===== src/rtl/coin_collector.sv =====
// coin_collector: accumulates coin credit, latches an item selection and
// presents a stable order to the downstream vend stage, or refunds the
// credit on cancel or inactivity timeout.
//
// Ports
//   clk          sole clock, rising edge
//   rst          asynchronous reset, active low
//   coin_in      one-cycle coin strobe; coin_val: 00=1, 01=2, 10=4, 11=invalid
//   sel_req      one-cycle select strobe; sel_in item code (000 = no item)
//   cancel       one-cycle cancel strobe
//   order_ack    vend stage consumed the order (honoured only in OFFER)
//   money        registered current credit
//   choice       registered latched item code
//   order_valid  money/choice form a stable order
//   refund       refunded amount, qualified by refund_valid
//   refund_valid one-cycle refund strobe
//   coin_reject  one-cycle strobe: coin sampled last cycle was returned
module coin_collector #(
  parameter int unsigned MAX_CREDIT  = 7,
  parameter int unsigned TIMEOUT_CYC = 16
) (
  input  logic       clk,
  input  logic       rst,
  input  logic       coin_in,
  input  logic [1:0] coin_val,
  input  logic       sel_req,
  input  logic [2:0] sel_in,
  input  logic       cancel,
  input  logic       order_ack,
  output logic [2:0] money,
  output logic [2:0] choice,
  output logic       order_valid,
  output logic [2:0] refund,
  output logic       refund_valid,
  output logic       coin_reject
);

  typedef enum logic [1:0] {IDLE, COLLECT, OFFER, REFUND} state_t;

  localparam logic [3:0] MAX_SUM    = 4'(MAX_CREDIT);
  localparam logic [7:0] TIMER_LAST = 8'(TIMEOUT_CYC - 1);

  state_t     state;
  logic [7:0] timer;
  logic [3:0] coin_amt;
  logic [3:0] sum;
  logic       coin_ok;

  // money is the credit register, so in IDLE (credit 0) sum is just the coin
  // value and the same overflow check serves both IDLE and COLLECT.
  always_comb begin
    coin_amt = '0;
    case (coin_val)
      2'b00:   coin_amt = 4'd1;
      2'b01:   coin_amt = 4'd2;
      2'b10:   coin_amt = 4'd4;
      default: coin_amt = '0;
    endcase
    sum     = {1'b0, money} + coin_amt;
    coin_ok = coin_in && (coin_val != 2'b11) && (sum <= MAX_SUM);
  end

  always_ff @(posedge clk or negedge rst) begin
    if (!rst) begin
      state        <= IDLE;
      timer        <= '0;
      money        <= '0;
      choice       <= '0;
      order_valid  <= 1'b0;
      refund       <= '0;
      refund_valid <= 1'b0;
      coin_reject  <= 1'b0;
    end else begin
      coin_reject <= 1'b0;
      case (state)
        IDLE: begin
          if (coin_ok) begin
            money <= sum[2:0];
            timer <= '0;
            state <= COLLECT;
          end else begin
            coin_reject <= coin_in;
          end
        end

        COLLECT: begin
          if (cancel) begin
            coin_reject  <= coin_in;
            refund       <= money;
            refund_valid <= 1'b1;
            state        <= REFUND;
          end else if (sel_req && (sel_in != '0)) begin
            coin_reject <= coin_in;
            choice      <= sel_in;
            order_valid <= 1'b1;
            state       <= OFFER;
          end else if (coin_ok) begin
            money <= sum[2:0];
            timer <= '0;
          end else begin
            // Rejected coins do not restart the inactivity window.
            coin_reject <= coin_in;
            if (timer == TIMER_LAST) begin
              refund       <= money;
              refund_valid <= 1'b1;
              timer        <= '0;
              state        <= REFUND;
            end else begin
              timer <= timer + 8'd1;
            end
          end
        end

        OFFER: begin
          coin_reject <= coin_in;
          if (order_ack) begin
            money       <= '0;
            choice      <= '0;
            order_valid <= 1'b0;
            state       <= IDLE;
          end
        end

        REFUND: begin
          coin_reject  <= coin_in;
          money        <= '0;
          choice       <= '0;
          refund       <= '0;
          refund_valid <= 1'b0;
          state        <= IDLE;
        end

        default: state <= IDLE;
      endcase
    end
  end

endmodule


===== config.mk =====
export PLATFORM = asap7
export DESIGN_NAME = coin_collector
export DESIGN_NICKNAME = d
export VERILOG_FILES = /design/src/rtl/coin_collector.sv
export SDC_FILE = /design/constraint.sdc
export NUM_CORES = 1
export LEC_CHECK = 0
export BUFFER_PORTS_ARGS = -buffer_cell BUFx4_ASAP7_75t_R
export CAP_MARGIN = 20
export CELL_PAD_IN_SITES_DETAIL_PLACEMENT = 2
export CELL_PAD_IN_SITES_GLOBAL_PLACEMENT = 2
export CORE_ASPECT_RATIO = 2
export CORE_MARGIN = 1
export CORE_UTILIZATION = 35
export CORNER = BC
export DETAILED_ROUTE_END_ITERATION = 7
export PLACE_DENSITY_LB_ADDON = 0.1
export SETUP_SLACK_MARGIN = 10.0
export SLEW_MARGIN = 20
export SYNTH_ARGS = -nofsm -noshare
export SYNTH_HDL_FRONTEND = slang
export SYNTH_SLANG_ARGS = --single-unit

===== constraint.sdc =====
# times in ps, capacitances in fF
create_clock -name clk -period 185 [get_ports clk]
set_input_delay 27.75 -clock clk [delete_from_list [all_inputs] [get_ports clk]]
set_output_delay 27.75 -clock clk [all_outputs]
set_load 2 [all_outputs]

==> results.txt, run 1 <==
Gate count of the mapped netlist -> 148
Die ar. -> 99.0 um2
Clk sinks -> 22
# setup viols final -> 0
Critical Path Fanout Max -> 5
Number of DRC markers in iteration 0 -> 8
Comb power frac -> 0.626
H-Tree Depth -> 1
CTS tree -> done
Routability cong. -> 0.527
Switching Fraction -> 0.402
Clk pwr share -> 0.103
Syn. warnings -> 1
Clock slew at reported path FFs -> 22 ps
Vias per cell -> 5.67
Worst skew pair latency -> 42 ps
Root Driver -> BUFx4
Worst Setup Slack, final -> 3.09 ps
Crit end category -> flip-flop
Port Buffers -> 22
Final hold violations -> 0
Critical path's top delay family -> simple AND/OR/NAND/NOR gates
Max cap viols -> 0
Initial Util -> 0.363
CP Class -> flip-flop to flip-flop
Inst Count DP -> 284
Worst-Margin Slew -> 49.4 ps
Placement Setup Slack -> -2.56 ps
Fillcell total -> 411
Area Overhead vs Synth -> 39.1%
Clock Path Buffers -> 2
Die Ht -> 13.1 um
Sequential area share after synthesis -> 0.386
LEAKAGE -> 15.3 nW
Max Clock Skew -> 3.81 ps
Nets -> 234
Worst setup SP type -> flip-flop
Crit Reg-Reg Startpoint -> money[2]
Post-Layout Cell Count -> 302
Wire per inst -> 1.88 um
CP arrival -> 210 ps
DRT Pass-1 Iters -> 3
CP peak stage delay -> 50 ps
Critical path's slowest cell -> DFFASRHQNx1
Top-count cell post-synth -> DFFASRHQNx1
Hold_sp -> sel_in[0]
Relative slew slack -> 0.846
Via Count -> 1713
Post-route minimum period -> 182 ps
DRC -> 0
FF+latch count, synth -> 22
RSZ-0062 raised after global routing -> true
Sequential share of power -> 0.271
Routed Antenna Nets -> 0
M2 WL -> 175 um
Remaining Overflow, GRT -> 0
Synth cell count leaders -> DFFASRHQNx1 (22), INVx1 (21), NAND2x1 (12)
Core area -> 59.5 um2
Post-synth ARST share -> 1.00
Int Pwr -> 0.000595 W
XOR/XNOR Fraction of Synth Area -> 0.00742
Hold slack -> 2.59 ps
Netlist Area Pre-Place -> 21.6 um2
Post-DP HPWL -> 449 um
Worst path bufs/invs -> 1
Syn_area_per_cell -> 0.146 um2
Num rows -> 40
Worst Path Required -> 213 ps
Power per cell area -> 33100 nW/um2
Synth area leader -> DFFASRHQNx1
Diode count -> 0
Outcome -> finished clean
Area fraction of the dominant cell type after synthesis -> 0.386
Yosys cell types -> 36
Largest family of logic cells by synthesized area -> compound AO/OA/AOI/OAI gates
Area share of fa/ha/maj cells after synthesis -> 0
First-pass GRT wire length -> 886 um
Critical Path Start -> money[2]
Net switching power figure -> 0.000399 W
Pin count of the biggest net entering global routing -> 23
VDD IR-drop max -> 0.0137 V
GRT Total Usage -> 0.0705
Simple-gate area share of the yosys netlist -> 0.204
# IOs -> 23
Total routed wirelength -> 569 um
Routed M4 length -> 16 um
Fraction of layout instances using a drive strength above 1 -> 0.441
Tcrit/Tclk final -> 0.983
Fmax -> 5500 MHz
Min-delay worst type -> input port to flip-flop
Complex-gate fraction of the synthesized area -> 0.316
Die width -> 7.56 um
Num CTS Buffers -> 3
Max Slew Vio Count -> 0
Most used DFF post-synth -> DFFASRHQNx1
Crit-path cells -> OR2x2 -> AO21x2 -> AND3x1 -> BUFx3 -> AND5x1 -> AO221x1
M3 wire length -> 357 um
Main area contributors after synthesis -> DFFASRHQNx1 (39%), OA31x2 (6.1%), NAND2x1 (4.9%)
Vias in the first global route -> 1799
[cell usage in the layout, fill, tap and decap left out, types with 5 or more instances in the layout]
cell type	Yosys	final
NOR2x1	5	5
BUFx4	0	25
DFFASRHQNx1	22	22
AO21x2	6	6
OA31x2	6	6
OAI22x1	6	6
AND2x2	5	5
NAND2x1	12	12
BUFx3	2	30
INVx1	21	20
TIEHIx1	1	22
[area by class of cell]
type / instances / area [um2] / share of cell area
Multi-Input combinational cell: 95 / 11.6 / 0.385
Sequential cell: 22 / 8.34 / 0.278
Tap cell: 80 / 2.33 / 0.0776
Timing Repair Buffer: 56 / 5.38 / 0.179
Inverter: 23 / 1.08 / 0.0359
Clock buffer: 3 / 0.306 / 0.0102
Clock inverter: 1 / 0.0729 / 0.00243
Tie cell: 22 / 0.962 / 0.0320
[state kept, by name, indices dropped and copies added (netlist names)]
register,count
choice,3
coin_reject,1
money,3
order_valid,1
refund,3
refund_valid,1
state,2
timer,8
[power by group through the flow]
stage	logic (W)	clock network [W]	registers (W)
finish	0.000622	0.000103	0.000269
global placement	0.000551	0	0.000275
CTS	0.000604	0.000104	0.000271
floorplan	0.000395	0	0.000267
detailed placement	0.000563	0	0.000276
global route	0.000645	0.000108	0.000272
[final timing paths]
path	endpoint	slack (ps)	cells past startpoint
max in group asynchronous	timer[1]	171	2
max reg2reg	money[0]	3	6
min reg2reg	refund_valid	40	1
min	choice[0]	3	2
max	money[0]	3	6
min in group asynchronous	money[0]	5	2
[kinds of logic after synthesis]
kind of cell	after synthesis
simple gates	45
flops	22
compound gates	48
other cells	1
buf+inv	31
xor+xnor	1
[what timing repair did]
item / in CTS / in global routing
hold endpoints to repair: 22 / 0
setup buffers: 8 / 4
endpoints found under the setup margin: 15 / 17
gates resized for setup: 2 / 4
gates cloned: 1 / 0
hold buffers: 1 / 0
pin swaps: 13 / 18
[worst register-to-register path, stage delays in order (launching register included)]
cell,delay [ps]
DFFASRHQNx1,50
OR2x2,18
AO21x2,15
AND3x1,22
BUFx3,17
AND5x1,30
AO221x1,17
[metal layers]
layer  global-route usage  up-vias  share of wire
M2                  0.111      992           0.31
M6                      0        0              0
M3                  0.183       47           0.63
M1                      -      656              -
M7                      0        -              0
M4                 0.0111       18          0.028
M5                 0.0261        0          0.033
[per-stage QoR]
stage / cell area, um2 / utilization / TNS (ps) / total power, W
floorplan: 22.6 / - / 0 / 0.000662
global placement: 28.2 / 0.475 / 0 / 0.000825
detailed placement: 28.2 / 0.475 / -3.98 / 0.000839
CTS: 29.6 / 0.497 / 0 / 0.000978
global route: 30.0 / 0.505 / 0 / 0.00103
finish: 30.0 / 0.505 / 0 / 0.000994
(Power assumes the default switching activity.)
==> run 2, diff against run 1 <==
- RECOVER_POWER: unset -> 25
==> run 2 against run 1 <==
  * Sequential cell count did not move
  * Fmax stayed put
  * Clock skew unchanged
  * Sequential share of layout area is essentially flat
  * Clock power about the same
  * Via count stayed put
  * Critical endpoint unchanged
  * Largest cell class unchanged
==> results.txt, run 2 (same netlist as run 1, synthesis figures left out) <==
Outcome -> finished clean
H-Tree Depth -> 1 (unchanged)
Max reg flops -> 8 (unchanged)
Die ar. -> 99.0 um2 (unchanged)
Relative slew slack -> 0.756 (-0.0896)
Critical Path Sink -> money[0]
Multi-input logic area -> 11.6 um2 (unchanged)
DRT Pass-1 Iters -> 3 (unchanged)
Num CTS Buffers -> 3 (unchanged)
Worst Path Required -> 213 ps (about the same)
Total routed wirelength -> 569 um (unchanged)
Area Overhead vs Synth -> 38.9% (about the same)
Post-DP HPWL -> 449 um (unchanged)
FF/Latch Area -> 8.34 um2 (unchanged)
Critical Path Fanout Max -> 5 (unchanged)
RSZ-0062 raised after global routing -> true
CP Class -> flip-flop to flip-flop
Post-layout util -> 0.505 (about the same)
Initial Util -> 0.363 (unchanged)
Clk sinks -> 22 (unchanged)
GRT Total Usage -> 0.0705 (unchanged)
Reg2reg path depth -> 6 (unchanged)
Capture point of the worst reg-to-reg path -> money[0]
Power per cell area -> 33100 nW/um2 (about the same)
Die Ht -> 13.1 um (unchanged)
Worst skew pair latency -> 42 ps (about the same)
Final Cell Area -> 30.0 um2 (about the same)
Clock Path Buffers -> 2 (unchanged)
Vias in the first global route -> 1799 (unchanged)
Num rows -> 40 (unchanged)
Fraction of layout instances using a drive strength above 1 -> 0.441 (unchanged)
Worst setup SP type -> flip-flop
Commonest non-fill, non-tap cells in the layout -> BUFx3 (30), BUFx4 (24), DFFASRHQNx1 (22), TIEHIx1 (22), INVx1 (20)
Crit end category -> flip-flop
Setup total negative slack -> 0 ps (unchanged)
Number of DRC markers in iteration 0 -> 8 (unchanged)
Fmax -> 5500 MHz (unchanged)
Routability cong. -> 0.527 (unchanged)
Remaining Overflow, GRT -> 0 (unchanged)
Reg2reg setup slack -> 3 ps (about the same)
Max Slew Vio Count -> 0 (unchanged)
Fillcell total -> 411 (unchanged)
Nets -> 234 (unchanged)
Min-delay worst type -> input port to flip-flop
Post-Layout Cell Count -> 302 (unchanged)
Largest register by flop count -> timer
Clock slew at reported path FFs -> 22 ps (about the same)
Port Buffers -> 22 (unchanged)
CP arrival -> 210 ps (about the same)
Pin count of the biggest net entering global routing -> 23 (unchanged)
Vias per cell -> 5.67 (unchanged)
Max Clock Skew -> 3.81 ps (unchanged)
Post-route minimum period -> 182 ps (unchanged)
Core area -> 59.5 um2 (unchanged)
Inst Count DP -> 284 (unchanged)
Critical Path Start -> money[2]
Final hold violations -> 0 (unchanged)
Wire per inst -> 1.88 um (unchanged)
Placed Area -> 28.2 um2 (unchanged)
Crit Reg-Reg Startpoint -> money[2]
Most common cell after layout, fill and taps aside -> BUFx3
Diode count -> 0 (unchanged)
Routed Antenna Nets -> 0 (unchanged)
Max cap viols -> 0 (unchanged)
LEAKAGE -> 15.3 nW (-0.21%)
# setup viols final -> 0 (unchanged)
Total power -> 0.000994 W (about the same)
DRC -> 0 (unchanged)
Via Count -> 1713 (unchanged)
First-pass GRT wire length -> 886 um (unchanged)
Worst-Margin Slew -> 78.1 ps (+28.7 ps)
Die width -> 7.56 um (unchanged)
Hold Path Depth -> 2 (unchanged)
VDD IR-drop max -> 0.0137 V (about the same)
Root Driver -> BUFx4
CTS tree -> done
Tcrit/Tclk final -> 0.983 (unchanged)
# IOs -> 23 (unchanged)
==> run 2: power by group <==
part           internal [W]  switching (W)  total [W]
Sequential         0.000225      0.0000440   0.000269
Clock             0.0000421      0.0000607   0.000103
Combinational      0.000327       0.000295   0.000622
==> run 2: repair_timing <==
action                                  CTS  global route
pin swaps                                13            18
endpoints found under the hold margin    22             0
endpoints found under the setup margin   15            17
gates resized for setup                   2             4
cloned                                    1             0
hold buffers                              1             0
setup buffers                             8             4
==> run 2: per-stage QoR <==
step                worst slack, ps  hold WS [ps]
finish                         3.09          2.59
global route                 0.0928          2.89
CTS                            2.98          4.13
detailed placement            -2.56          36.4
global placement               1.83          36.0
floorplan                      1.70          10.8
==> run 2: critical path, cell delays in order (launching register included) <==
cell and delay (ps):
DFFASRHQNx1 50, OR2x2 18, AO21x2 15, AND3x1 22
BUFx3 17, AND5x1 30, AO221x1 17
==> run 2: worst min-delay path by stage <==
stage	start	to
3_3_place_gp	rst	money[0]
6_report	sel_in[0]	choice[0]
5_1_grt	sel_in[0]	choice[0]
3_5_place_dp	rst	money[0]
4_1_cts	sel_in[0]	choice[0]
2_1_floorplan	rst	choice[0]
==> run 2: layout make-up <==
cell class / count / share of cell area
Sequential cell: 22 / 0.278
Inverter: 23 / 0.0359
Clock inverter: 1 / 0.00243
Tie cell: 22 / 0.0321
Timing Repair Buffer: 56 / 0.178
Clock buffer: 3 / 0.0102
Multi-Input combinational cell: 95 / 0.386
Tap cell: 80 / 0.0777
==> run 2: routing by layer <==
| layer | vias to the layer above | track usage | wire length (um) |
|---|---|---|---|
| M4 | 18 | 0.0111 | 16 |
| M7 | - | 0 | 0 |
| M3 | 47 | 0.183 | 357 |
| M5 | 0 | 0.0261 | 19 |
| M6 | 0 | 0 | 0 |
| M1 | 656 | - | - |
| M2 | 992 | 0.111 | 175 |
